`src/rtl/memory_responder_pkg.sv`:
```
// rtl/memory_responder_pkg.sv - shared widths, state encoding and command types for memory_responder
package memory_responder_pkg;

   localparam int DEFAULT_DATA_WIDTH = 8;
   localparam int DEFAULT_ADDR_WIDTH = 8;
   localparam int DEFAULT_TIMEOUT    = 15;

   // Wide enough for any TIMEOUT in 1..255
   localparam int TMO_CNT_WIDTH = 8;

   typedef enum logic {
      ST_IDLE = 1'b0,
      ST_BUSY = 1'b1
   } state_t;

   // Per-command routing and IP-update flags captured when a command is accepted
   typedef struct packed {
      logic ir;
      logic bus0;
      logic bus1;
      logic hold;
      logic jump_sel;
   } route_t;

   // A command is legal only when exactly one of read/write is requested
   function automatic logic is_single_command(input logic rd, input logic wr);
      return rd ^ wr;
   endfunction

endpackage

```
`src/rtl/memory_responder_if.sv`:
```
// rtl/memory_responder_if.sv - single-port SRAM request/ack bus between responder and memory
interface memory_responder_if
   import memory_responder_pkg::*;
#(
   parameter int DATA_WIDTH = DEFAULT_DATA_WIDTH,
   parameter int ADDR_WIDTH = DEFAULT_ADDR_WIDTH
) ();

   logic                  req;
   logic                  we;
   logic [ADDR_WIDTH-1:0] addr;
   logic [DATA_WIDTH-1:0] wdata;
   logic                  ack;
   logic [DATA_WIDTH-1:0] rdata;

   modport master (
      output req, we, addr, wdata,
      input  ack, rdata
   );

   modport slave (
      input  req, we, addr, wdata,
      output ack, rdata
   );

endinterface

```
`src/rtl/memory_responder_ip_counter.sv`:
```
// rtl/memory_responder_ip_counter.sv - instruction pointer register with clear, load and wrapping increment
module memory_responder_ip_counter
   import memory_responder_pkg::*;
#(
   parameter int ADDR_WIDTH = DEFAULT_ADDR_WIDTH
) (
   input  logic                  clk,
   input  logic                  rst_n,
   input  logic                  clear,
   input  logic                  load,
   input  logic [ADDR_WIDTH-1:0] load_value,
   input  logic                  inc,
   output logic [ADDR_WIDTH-1:0] ip
);

   // Clear beats load beats increment; increment wraps naturally at all-ones
   always_ff @(posedge clk) begin
      if (!rst_n) begin
         ip <= '0;
      end else if (clear) begin
         ip <= '0;
      end else if (load) begin
         ip <= load_value;
      end else if (inc) begin
         ip <= ip + 1'b1;
      end
   end

endmodule

```
`src/rtl/memory_responder.sv`:
```
// rtl/memory_responder.sv - decoder-driven SRAM responder owning IP, IR and raw bus registers
module memory_responder
   import memory_responder_pkg::*;
#(
   parameter int DATA_WIDTH = DEFAULT_DATA_WIDTH,
   parameter int ADDR_WIDTH = DEFAULT_ADDR_WIDTH,
   parameter int TIMEOUT    = DEFAULT_TIMEOUT
) (
   input  logic                  clk,
   input  logic                  rst_n,
   input  logic                  i_memory_address_source,
   input  logic                  i_memory_read_enable,
   input  logic                  i_memory_write_enable,
   input  logic                  i_hold_ip_flag,
   input  logic                  i_reset_ip,
   input  logic                  i_select_jump_address,
   input  logic                  i_jump_condition,
   input  logic                  i_ir_enable,
   input  logic                  i_raw_bus_0_wen,
   input  logic                  i_raw_bus_1_wen,
   input  logic [ADDR_WIDTH-1:0] i_operand_address,
   input  logic [DATA_WIDTH-1:0] i_write_data,
   memory_responder_if.master    sram,
   output logic [ADDR_WIDTH-1:0] o_ip,
   output logic [DATA_WIDTH-1:0] o_ir,
   output logic [DATA_WIDTH-1:0] o_raw_bus_0,
   output logic [DATA_WIDTH-1:0] o_raw_bus_1,
   output logic                  o_stall,
   output logic                  o_error
);

   localparam logic [TMO_CNT_WIDTH-1:0] TMO_LAST = TMO_CNT_WIDTH'(TIMEOUT - 1);

   state_t                     state_q;
   state_t                     state_d;
   logic [TMO_CNT_WIDTH-1:0]   tmo_cnt_q;
   logic [ADDR_WIDTH-1:0]      addr_q;
   logic [DATA_WIDTH-1:0]      wdata_q;
   logic                       we_q;
   route_t                     route_q;
   logic                       error_q;
   logic                       busy_req;

   logic                       cmd_valid;
   logic                       cmd_illegal;
   logic                       accept;
   logic                       ack_take;
   logic                       tmo_fire;
   logic                       ip_load;
   logic                       ip_inc;

   assign cmd_valid   = is_single_command(i_memory_read_enable, i_memory_write_enable);
   assign cmd_illegal = i_memory_read_enable & i_memory_write_enable;

   // reset_ip suppresses both command acceptance and ack handling
   assign accept   = (state_q == ST_IDLE) && !i_reset_ip && cmd_valid;
   assign ack_take = (state_q == ST_BUSY) && !i_reset_ip && sram.ack;
   // An ack on the limit cycle completes the access instead of timing out
   assign tmo_fire = (state_q == ST_BUSY) && !i_reset_ip && !sram.ack && (tmo_cnt_q == TMO_LAST);

   // State register
   always_ff @(posedge clk) begin
      if (!rst_n) begin
         state_q <= ST_IDLE;
      end else begin
         state_q <= state_d;
      end
   end

   // Next-state: accept a legal command, leave BUSY on reset_ip, ack or timeout
   always_comb begin
      state_d = state_q;
      case (state_q)
         ST_IDLE: begin
            if (accept) begin
               state_d = ST_BUSY;
            end
         end
         ST_BUSY: begin
            if (i_reset_ip || sram.ack || (tmo_cnt_q == TMO_LAST)) begin
               state_d = ST_IDLE;
            end
         end
         default: state_d = ST_IDLE;
      endcase
   end

   // Outputs decoded from the state register only, so no decoder-to-SRAM path exists
   always_comb begin
      busy_req = 1'b0;
      o_stall  = 1'b0;
      if (state_q == ST_BUSY) begin
         busy_req = 1'b1;
         o_stall  = 1'b1;
      end
   end

   // Counts BUSY cycles without ack; cleared whenever the access ends or has not started
   always_ff @(posedge clk) begin
      if (!rst_n) begin
         tmo_cnt_q <= '0;
      end else if ((state_q == ST_BUSY) && (state_d == ST_BUSY)) begin
         tmo_cnt_q <= tmo_cnt_q + 1'b1;
      end else begin
         tmo_cnt_q <= '0;
      end
   end

   // Command latch: SRAM address/data/direction and routing held for the whole access
   always_ff @(posedge clk) begin
      if (!rst_n) begin
         addr_q  <= '0;
         wdata_q <= '0;
         we_q    <= 1'b0;
         route_q <= '0;
      end else if (accept) begin
         addr_q           <= i_memory_address_source ? i_operand_address : o_ip;
         wdata_q          <= i_write_data;
         we_q             <= i_memory_write_enable;
         route_q.ir       <= i_ir_enable;
         route_q.bus0     <= i_raw_bus_0_wen;
         route_q.bus1     <= i_raw_bus_1_wen;
         route_q.hold     <= i_hold_ip_flag;
         route_q.jump_sel <= i_select_jump_address;
      end
   end

   // Read data lands in every register its command routed it to
   always_ff @(posedge clk) begin
      if (!rst_n) begin
         o_ir        <= '0;
         o_raw_bus_0 <= '0;
         o_raw_bus_1 <= '0;
      end else if (ack_take && !we_q) begin
         if (route_q.ir) begin
            o_ir <= sram.rdata;
         end
         if (route_q.bus0) begin
            o_raw_bus_0 <= sram.rdata;
         end
         if (route_q.bus1) begin
            o_raw_bus_1 <= sram.rdata;
         end
      end
   end

   // One-cycle error pulse for a read+write request or an access that timed out
   always_ff @(posedge clk) begin
      if (!rst_n) begin
         error_q <= 1'b0;
      end else begin
         error_q <= ((state_q == ST_IDLE) && !i_reset_ip && cmd_illegal) || tmo_fire;
      end
   end

   // Jumps only happen on reads; writes with jump-select still just increment
   assign ip_load = ack_take && !route_q.hold && route_q.jump_sel && i_jump_condition && !we_q;
   assign ip_inc  = ack_take && !route_q.hold && !ip_load;

   memory_responder_ip_counter #(
      .ADDR_WIDTH (ADDR_WIDTH)
   ) u_ip_counter (
      .clk        (clk),
      .rst_n      (rst_n),
      .clear      (i_reset_ip),
      .load       (ip_load),
      .load_value (sram.rdata[ADDR_WIDTH-1:0]),
      .inc        (ip_inc),
      .ip         (o_ip)
   );

   assign sram.req   = busy_req;
   assign sram.we    = we_q;
   assign sram.addr  = addr_q;
   assign sram.wdata = wdata_q;
   assign o_error    = error_q;

endmodule

```
`src/flat_wrapper.sv`:
```
// flat-port wrapper written by rule: the top's interface ports become plain ports
module memory_responder_flat import memory_responder_pkg::*;
#(
   parameter int DATA_WIDTH = DEFAULT_DATA_WIDTH,
   parameter int ADDR_WIDTH = DEFAULT_ADDR_WIDTH,
   parameter int TIMEOUT    = DEFAULT_TIMEOUT
)
  (clk, rst_n, i_memory_address_source, i_memory_read_enable, i_memory_write_enable, i_hold_ip_flag, i_reset_ip, i_select_jump_address, i_jump_condition, i_ir_enable, i_raw_bus_0_wen, i_raw_bus_1_wen, i_operand_address, i_write_data, o_ip, o_ir, o_raw_bus_0, o_raw_bus_1, o_stall, o_error, sram_req, sram_we, sram_addr, sram_wdata, sram_ack, sram_rdata);
  memory_responder_if #(.DATA_WIDTH(DATA_WIDTH), .ADDR_WIDTH(ADDR_WIDTH)) sram_i ();
  input  logic clk;
  input  logic rst_n;
  input  logic i_memory_address_source;
  input  logic i_memory_read_enable;
  input  logic i_memory_write_enable;
  input  logic i_hold_ip_flag;
  input  logic i_reset_ip;
  input  logic i_select_jump_address;
  input  logic i_jump_condition;
  input  logic i_ir_enable;
  input  logic i_raw_bus_0_wen;
  input  logic i_raw_bus_1_wen;
  input  logic [ADDR_WIDTH-1:0] i_operand_address;
  input  logic [DATA_WIDTH-1:0] i_write_data;
  output logic [ADDR_WIDTH-1:0] o_ip;
  output logic [DATA_WIDTH-1:0] o_ir;
  output logic [DATA_WIDTH-1:0] o_raw_bus_0;
  output logic [DATA_WIDTH-1:0] o_raw_bus_1;
  output logic o_stall;
  output logic o_error;
  output wire logic [$bits(sram_i.req)-1:0] sram_req;
  output wire logic [$bits(sram_i.we)-1:0] sram_we;
  output wire logic [$bits(sram_i.addr)-1:0] sram_addr;
  output wire logic [$bits(sram_i.wdata)-1:0] sram_wdata;
  input wire logic [$bits(sram_i.ack)-1:0] sram_ack;
  input wire logic [$bits(sram_i.rdata)-1:0] sram_rdata;
  assign sram_req = sram_i.req;
  assign sram_we = sram_i.we;
  assign sram_addr = sram_i.addr;
  assign sram_wdata = sram_i.wdata;
  assign sram_i.ack = sram_ack;
  assign sram_i.rdata = sram_rdata;
  memory_responder #(.DATA_WIDTH(DATA_WIDTH), .ADDR_WIDTH(ADDR_WIDTH), .TIMEOUT(TIMEOUT)) u_core (.clk(clk), .rst_n(rst_n), .i_memory_address_source(i_memory_address_source), .i_memory_read_enable(i_memory_read_enable), .i_memory_write_enable(i_memory_write_enable), .i_hold_ip_flag(i_hold_ip_flag), .i_reset_ip(i_reset_ip), .i_select_jump_address(i_select_jump_address), .i_jump_condition(i_jump_condition), .i_ir_enable(i_ir_enable), .i_raw_bus_0_wen(i_raw_bus_0_wen), .i_raw_bus_1_wen(i_raw_bus_1_wen), .i_operand_address(i_operand_address), .i_write_data(i_write_data), .sram(sram_i), .o_ip(o_ip), .o_ir(o_ir), .o_raw_bus_0(o_raw_bus_0), .o_raw_bus_1(o_raw_bus_1), .o_stall(o_stall), .o_error(o_error));
endmodule
```
`config.mk`:
```
export PLATFORM = ihp-sg13g2
export DESIGN_NAME = memory_responder_flat
export DESIGN_NICKNAME = d
export VERILOG_FILES = /design/src/rtl/memory_responder_pkg.sv /design/src/rtl/memory_responder_if.sv /design/src/rtl/memory_responder_ip_counter.sv /design/src/rtl/memory_responder.sv /design/src/flat_wrapper.sv
export SDC_FILE = /design/constraint.sdc
export NUM_CORES = 1
export LEC_CHECK = 0
export BUFFER_PORTS_ARGS = -buffer_cell sg13g2_buf_2
export CAP_MARGIN = 5
export CORE_MARGIN = 18
export CORE_UTILIZATION = 30
export DETAILED_ROUTE_END_ITERATION = 6
export SETUP_SLACK_MARGIN = 0.5
export SLEW_MARGIN = 20
export SYNTH_ARGS = -nofsm -noshare
export SYNTH_HDL_FRONTEND = slang
export SYNTH_SLANG_ARGS = --single-unit
```
`constraint.sdc`:
```
create_clock -name clk -period 1.1 [get_ports clk]
set_input_delay 0.055 -clock clk [delete_from_list [all_inputs] [get_ports clk]]
set_output_delay 0.055 -clock clk [all_outputs]
set_load 0.03 [all_outputs]
```
==> summary.md, run 1 <==
| Metric | Value |
|---|---|
| Switching Share | `17.2%` |
| Endpoints failing setup | `0` |
| CP Max Fanout | `7` |
| Worst hold path class | `primary input to flop` |
| I/O Pins | `89` |
| Max-fanout violation count | `1` |
| Crit path DAT | `~1.2 ns` |
| NetSw | `about 1.0 mW` |
| Core area | `around 19000 sq um` |
| CP Cell Sequence | `nand3b_1 -> buf_4 -> buf_8 -> nor2_2 -> buf_1 -> o21ai_1 -> a21oi_1` |
| Initial antenna violation count | `0` |
| Post-layout instance area | `between 10000 and 15000 sq um` |
| Die H | `about 170 microns` |
| Mapped Cells | `330` |
| Clock power frac | `about a third` |
| Final nets | `around 640` |
| Sequential fraction of the synthesis area | `roughly 55%` |
| Combinational share of power | `10.8%` |
| Top FF cell, synth | `dfrbpq_1` |
| Final Core Density | `between 50% and 60%` |
| Status | `finished, violations left` |
| Vias per cell | `4.97` |
| WP data required | `1.30 ns` |
| Rel. slew slack | `88.4%` |
| Worst Tran Pin Value | `a little under 0.3 ns` |
| Yosys top cell area share | `55.2%` |
| H-tree levels | `4` |
| Max VDD drop | `about 0.0097 V` |
| Slowest-stage cell, CP | `dfrbpq_2` |
| Worst setup EP type | `flop` |
| Post-synth top area cell | `dfrbpq_1` |
| CTS buffer count | `17` |
| Clock slew at reported path FFs | `0.03 ns` |
| Dpl hpwl | `between 9 and 10 mm` |
| Tapcells | `0` |
| Wirelength per Cell | `between 20 and 25 microns` |
| CP top delay family | `buffers and inverters` |
| Post-Place Cells | `498` |
| Number of synthesized register bits | `64` |
| Power per Cell Area | `between 500 and 600 nW/um^2` |
| Total iterations of the first detailed-routing run | `4` |
| Cell variety after synth | `28` |
| Mapped Avg Cell Area | `17.2 sq um` |
| Cell Area, Synth | `between 5000 and 6000 sq um` |
| # diodes | `0` |
| First-pass GRT wire length | `approximately 22 mm` |
| CTS tree | `done` |
| Hold slack | `0.0213 ns` |
| Starting Density | `30.4%` |
| Clock skew | `0.00222 ns` |
| First-iteration detailed-routing DRC count | `~110` |
| Warnings from Yosys | `1` |
| Die area | `30200 sq um` |
| Final WL | `approximately 15 mm` |
| Buffers & Inverters on Critical Path | `3` |
| Max frequency | `1010 MHz` |
| Pleak | `642 nW` |
| Final period util | `between 80% and 90%` |
| GRT overflow | `0` |
| Final hold vios | `0` |
| Failing checks | `fanout limit` |
| Largest net degree at the start of global routing | `17` |
| Placer's final routability congestion estimate | `about 0.54` |
| Number of vias after detailed routing | `3065` |
| Overall routing resource usage | `roughly 6.7%` |
| Internal | `4.83 mW` |
| Max Cap Viol | `0` |
| Row count | `36` |
| Share of cells above drive strength 1 | `44.1%` |
| Top post-synthesis cells by area | `dfrbpq_1 (55%), a21oi_1 (6.5%), mux2_1 (6.4%), nand2_1 (5.0%), nand2b_1 (4.0%)` |
| Dpl cell area | `slightly above 7000 sq um` |
| Setup TNS | `0 ns` |
| Routed Antenna Nets | `0` |
| Final non-filler cell total | `617` |
| Max incr delay on CP | `0.19 ns` |
| Vias in the first global route | `3253` |
| Clock root buffer | `buf_4` |
| Layout area overhead | `78.0%` |
| Worst-skew pair later-pin latency | `approximately 0.33 ns` |
| Clk sink count | `64` |
| RSZ-0062 raised after global routing | `yes` |
| Fraction of power consumed by sequential logic | `a little under three fifths` |
| Critical path type | `flop to flop` |
| Chip width | `174 microns` |
| CP Launch Type | `flop` |
| Crit path time final | `between 0.9 and 1 ns` |
| Post-route DRC | `0` |
| Slew Viols, Final | `0` |
| Clock Path Buffers | `2` |
| I/O Buffers | `between 80 and 90` |
==> metrics by stage <==
stage | power, mW | setup WS (ns)
6_report | 5.84 | 0.112
5_1_grt | 6.04 | 0.0228
4_1_cts | 5.81 | 0.128
3_5_place_dp | 3.65 | 0.0807
3_3_place_gp | 3.64 | 0.128
2_1_floorplan | 3.51 | 0.103
==> cells by family (layout without fill, tap and decap cells) <==
| group | Yosys count | count (layout) | share of synthesized area [%] |
|---|---|---|---|
| XOR/XNOR | 8 | 8 | 2.04 |
| buffers and inverters | 31 | 255 | 3.77 |
| AO/OA/AOI/OAI | 59 | 59 | 9.77 |
| multiplexers | 20 | 20 | 6.38 |
| AND/OR/NAND/NOR | 147 | 147 | 22.8 |
| other | 1 | 64 | 0.128 |
| flip-flops | 64 | 64 | 55.2 |
==> worst register-to-register path: stages (launching register included) <==
cell and delay (ns):
dfrbpq_2 0.19, nand3b_1 0.09, buf_4 0.11, buf_8 0.08, nor2_2 0.15, buf_1 0.12
o21ai_1 0.05, a21oi_1 0.08
==> sequential cells by signal, indices dropped and copies added, names as in the netlist, 5 cells and up <==
| signal | count |
|---|---|
| u_core.o_ir | 8 |
| u_core.o_raw_bus_0 | 8 |
| u_core.o_raw_bus_1 | 8 |
| u_core.sram.addr | 8 |
| u_core.sram.wdata | 8 |
| u_core.tmo_cnt_q | 8 |
| u_core.u_ip_counter.ip | 8 |
| u_core.route_q | 5 |
==> worst paths after layout <==
| path | from | to | slack, ns | depth (start not counted) |
|---|---|---|---|---|
| max | u_core.state_q | u_core.u_ip_counter.ip[2] | 0.11 | 7 |
| min | i_operand_address[7] | u_core.sram.addr[7] | 0.02 | 4 |
| max reg2reg | u_core.state_q | u_core.u_ip_counter.ip[2] | 0.11 | 7 |
| min reg2reg | u_core.sram.addr[3] | u_core.sram.addr[3] | 0.30 | 2 |
==> cell usage after synthesis, drive strengths merged (6+ instances only) <==
cell type   n
and2       19
nor2       23
nand2      40
nand4       6
nor3       15
a21oi      41
xor2        6
buf        17
inv        14
o21ai      12
mux2       20
dfrbpq     64
nand2b     25
==> area by class of cell <==
class,count,area (sq um)
clock buffer,31,494
fill,990,8560
inverter,14,76.2
multi-input combinational,234,2670
sequential,64,3240
tie,64,464
timing repair buffer,210,3170
==> metal layers <==
| layer | vias to the layer above | track usage [%] | routed length (microns) | share of wire [%] |
|---|---|---|---|---|
| Metal3 | 38 | 9.54 | 5740 | 39 |
| Metal2 | 1365 | 18.2 | 8840 | 60 |
| Metal5 | - | 0 | 0 | 0 |
| Metal4 | 0 | 0 | 194 | 1.3 |
| Metal1 | 1662 | - | - | - |
==> what timing repair did <==
action	in CTS	in global routing
hold endpoints to repair	44	3
pin swaps	30	23
hold buffers	28	1
setup buffers	46	13
resized for setup	202	43
endpoints found under the setup margin	116	116
==> placed cells by master, fill, tap and decap left out, types with 11 or more instances in the layout <==
master / Yosys / routed
and2_1: 19 / 19
buf_8: 0 / 82
a21oi_2: 0 / 18
nor2_2: 0 / 16
buf_2: 0 / 45
tiehi: 1 / 64
nand2_1: 39 / 14
mux2_1: 20 / 20
a21oi_1: 41 / 23
dfrbpq_2: 0 / 57
inv_1: 14 / 14
o21ai_1: 12 / 12
nor3_2: 3 / 11
nand2b_1: 25 / 25
buf_1: 15 / 74
nand2_2: 1 / 26
dlygate4sd3_1: 0 / 29
==> power groups by stage <==
stage | registers, mW | logic (mW) | clock network (mW)
6_report | 3.27 | 0.628 | 1.93
5_1_grt | 3.28 | 0.669 | 2.10
4_1_cts | 3.27 | 0.553 | 1.98
3_5_place_dp | 3.28 | 0.373 | 0
3_3_place_gp | 3.28 | 0.367 | 0
2_1_floorplan | 3.32 | 0.190 | 0
(Power assumes the default switching activity.)
==> inputs of run 2 (changes only) <==
--- a/config.mk
+++ b/config.mk
@@ -10,6 +10,7 @@
 export CORE_MARGIN = 18
 export CORE_UTILIZATION = 30
 export DETAILED_ROUTE_END_ITERATION = 6
+export PLACE_DENSITY = 0.51
 export SETUP_SLACK_MARGIN = 0.5
 export SLEW_MARGIN = 20
 export SYNTH_ARGS = -nofsm -noshare
==> run 2 against run 1 <==
Setup slack lost 0.036 ns. Sequential share of layout area is 0.17 points lower. Design area up 0.47%. Largest cell class unchanged. Die area did not move. Sequential power hardly changed. The run still ends with fanout limit unresolved. Fmax decreased by 3.5%. Worst hold slack got worse by 0.011 ns. Register-to-register slack got worse by 0.04 ns. Clock skew shrank 0.00072 ns.
==> summary.md, run 2 (synthesis gave the netlist of run 1 again) <==
| Metric | Value |
|---|---|
| Starting Density | `30.4% (unchanged)` |
| Routed wl Metal4 | `344 microns (+77%)` |
| Largest net degree at the start of global routing | `17 (unchanged)` |
| NetSw | `988 uW (-1.7%)` |
| Crit path capture | `u_core.o_ir[0]` |
| Worst Tran Pin Value | `0.214 ns (-0.0772 ns)` |
| I/O Buffers | `88 (unchanged)` |
| Chip width | `174 microns (unchanged)` |
| Place WS | `0.0544 ns (-0.0263 ns)` |
| Metal3 wire length | `5.89 mm (+2.7%)` |
| Dpl hpwl | `9.66 mm (-2.1%)` |
| Critical path type | `flop to flop` |
| Layout area overhead | `78.8%` |
| Fraction of power consumed by sequential logic | `56.4% (+0.3 points)` |
| Internal | `4.82 mW (-0.27%)` |
| Hold slack | `0.0104 ns (-0.0109 ns)` |
| Initial antenna violation count | `0 (unchanged)` |
| Number of vias after detailed routing | `3005 (-2.0%)` |
| Clock power frac | `33.5% (+0.4 points)` |
| CTS tree | `done` |
| Clock skew | `0.00151 ns (-0.000716 ns)` |
| Total iterations of the first detailed-routing run | `4 (unchanged)` |
| Switching Share | `17.0% (-0.20 points)` |
| Placer's final routability congestion estimate | `0.520 (-2.8%)` |
| Combinational share of power | `10.1% (-0.7 points)` |
| Flop2flop setup slack | `0.08 ns (-0.04 ns)` |
| Share of cells above drive strength 1 | `44.1% (about the same)` |
| Worst hold path class | `primary input to flop` |
| WP data required | `1.31 ns (about the same)` |
| DRT Metal2 WL | `7.94 mm (-10%)` |
| Power per Cell Area | `571 nW/um^2 (-0.97%)` |
| Clock root buffer | `buf_4` |
| Failing checks | `fanout limit` |
| Clk sink count | `64 (unchanged)` |
| Wirelength per Cell | `22.6 microns (-5.4%)` |
| Crit path DAT | `1.24 ns (+0.05 ns)` |
| CP Launch Type | `flop` |
| Rel. slew slack | `91.5% (+3.1 points)` |
| CTS buffer count | `17 (unchanged)` |
| Die H | `174 microns (unchanged)` |
| Core area | `18700 sq um (unchanged)` |
| Clock Path Buffers | `2 (unchanged)` |
| GRT overflow | `0 (unchanged)` |
| I/O Pins | `89 (unchanged)` |
| Vias per cell | `4.80 (-3.4%)` |
| Setup ws final | `0.0758 ns (-0.0363 ns)` |
| Final nets | `650 (+1.2%)` |
| Setup TNS | `0 ns (unchanged)` |
| Overall routing resource usage | `6.48% (-0.19 points)` |
| Dpl cell area | `7200 sq um (-0.43%)` |
| Total Power | `5.81 mW (-0.51%)` |
| Status | `finished, violations left` |
| Crit path time final | `1.02 ns (+0.0363 ns)` |
| Setup crit start | `u_core.state_q` |
| H-tree levels | `4 (unchanged)` |
| Row count | `36 (unchanged)` |
| Clock slew at reported path FFs | `0.03 ns (about the same)` |
| Max frequency | `976 MHz (-3.5%)` |
| Post-layout instance area | `10200 sq um (+0.47%)` |
| Post-route DRC | `0 (unchanged)` |
| Final period util | `93.1% (+3.3 points)` |
| R2R depth | `8 (+1)` |
| First-iteration detailed-routing DRC count | `96 (-14%)` |
| Endpoints failing setup | `0 (unchanged)` |
| RR Endpoint | `u_core.o_ir[0]` |
| Final hold vios | `0 (unchanged)` |
| # diodes | `0 (unchanged)` |
| Leading cell type in the layout, fill and taps excluded | `buf_8` |
| Worst setup EP type | `flop` |
| Vias in the first global route | `3258 (+0.15%)` |
| CP Max Fanout | `5 (-2)` |
| Max-fanout violation count | `1 (unchanged)` |
| Worst-skew pair later-pin latency | `0.33 ns (about the same)` |
| Max VDD drop | `0.0234 V (+140%)` |
| Tapcells | `0 (unchanged)` |
| RSZ-0062 raised after global routing | `yes` |
| First-pass GRT wire length | `22.1 mm (-1.6%)` |
| Pleak | `629 nW (-2.0%)` |
| Routed Antenna Nets | `0 (unchanged)` |
| Slew Viols, Final | `0 (unchanged)` |
| Max Cap Viol | `0 (unchanged)` |
| RR Startpoint | `u_core.state_q` |
| Die area | `30200 sq um (unchanged)` |
| Final WL | `14.2 mm (-4.0%)` |
| Most frequent cells in the layout | `buf_8 (86), buf_1 (77), tiehi (64)` |
run 2: cell count changes in the layout (fill, tap and decap cells not counted), sizes merged:
cell         previous run  this run
dlygate4sd3            29        28
buf                   212       222
run 2: how the worst min path moves through the flow:
stage                          from                     to  cells past startpoint
6_report       i_operand_address[2]    u_core.sram.addr[2]                      5
4_1_cts        i_operand_address[3]    u_core.sram.addr[3]                      4
5_1_grt        i_operand_address[1]    u_core.sram.addr[1]                      4
3_5_place_dp          sram_rdata[6]  u_core.o_raw_bus_0[6]                      3
2_1_floorplan         sram_rdata[0]         u_core.o_ir[0]                      2
3_3_place_gp          sram_rdata[6]         u_core.o_ir[6]                      3
run 2: repair_timing:
action / in CTS / in global routing
gates resized for setup: 203 / 38
setup buffers: 62 / 10
hold buffers: 27 / 1
endpoints found under the hold margin: 41 / 1
pin swaps: 30 / 12
setup endpoints to repair: 116 / 116
run 2: final cells by class:
| class | instances | area [sq um] |
|---|---|---|
| multi-input cells | 234 | 2650 |
| inverters | 14 | 78.0 |
| flip-flops and latches | 64 | 3240 |
| tie cells | 64 | 464 |
| fillers | 1034 | 8520 |
| clock buffers | 32 | 501 |
| repair buffers | 218 | 3240 |
run 2: power groups by stage:
| stage | sequential (mW) | combinational, mW | clock [mW] |
|---|---|---|---|
| after CTS | 3.27 | 0.560 | 1.99 |
| after detailed placement | 3.28 | 0.372 | 0 |
| after global routing | 3.28 | 0.636 | 2.11 |
| final | 3.27 | 0.587 | 1.95 |
| after floorplan | 3.32 | 0.190 | 0 |
| after global placement | 3.28 | 0.370 | 0 |
run 2: metal layers:
| layer | vias up | GRT usage, % | share of wire, % |
|---|---|---|---|
| Metal4 | 0 | 0 | 2.4 |
| Metal5 | - | 0 | 0 |
| Metal1 | 1685 | - | - |
| Metal2 | 1268 | 16.9 | 56 |
| Metal3 | 52 | 9.86 | 42 |
run 2: critical path, cell delays in order (launching register included):
cell and delay (ns):
dfrbpq_2 0.18, nand3b_1 0.10, buf_4 0.12, buf_1 0.07, nor3_2 0.11, buf_8 0.12, buf_8 0.08, nand2b_1 0.08
a21oi_2 0.05
run 2: per-stage QoR:
step	std cells	util, %
global route	626	54.4
global placement	494	38.6
detailed placement	494	38.6
floorplan	393	-
finish	626	54.4
CTS	615	52.3
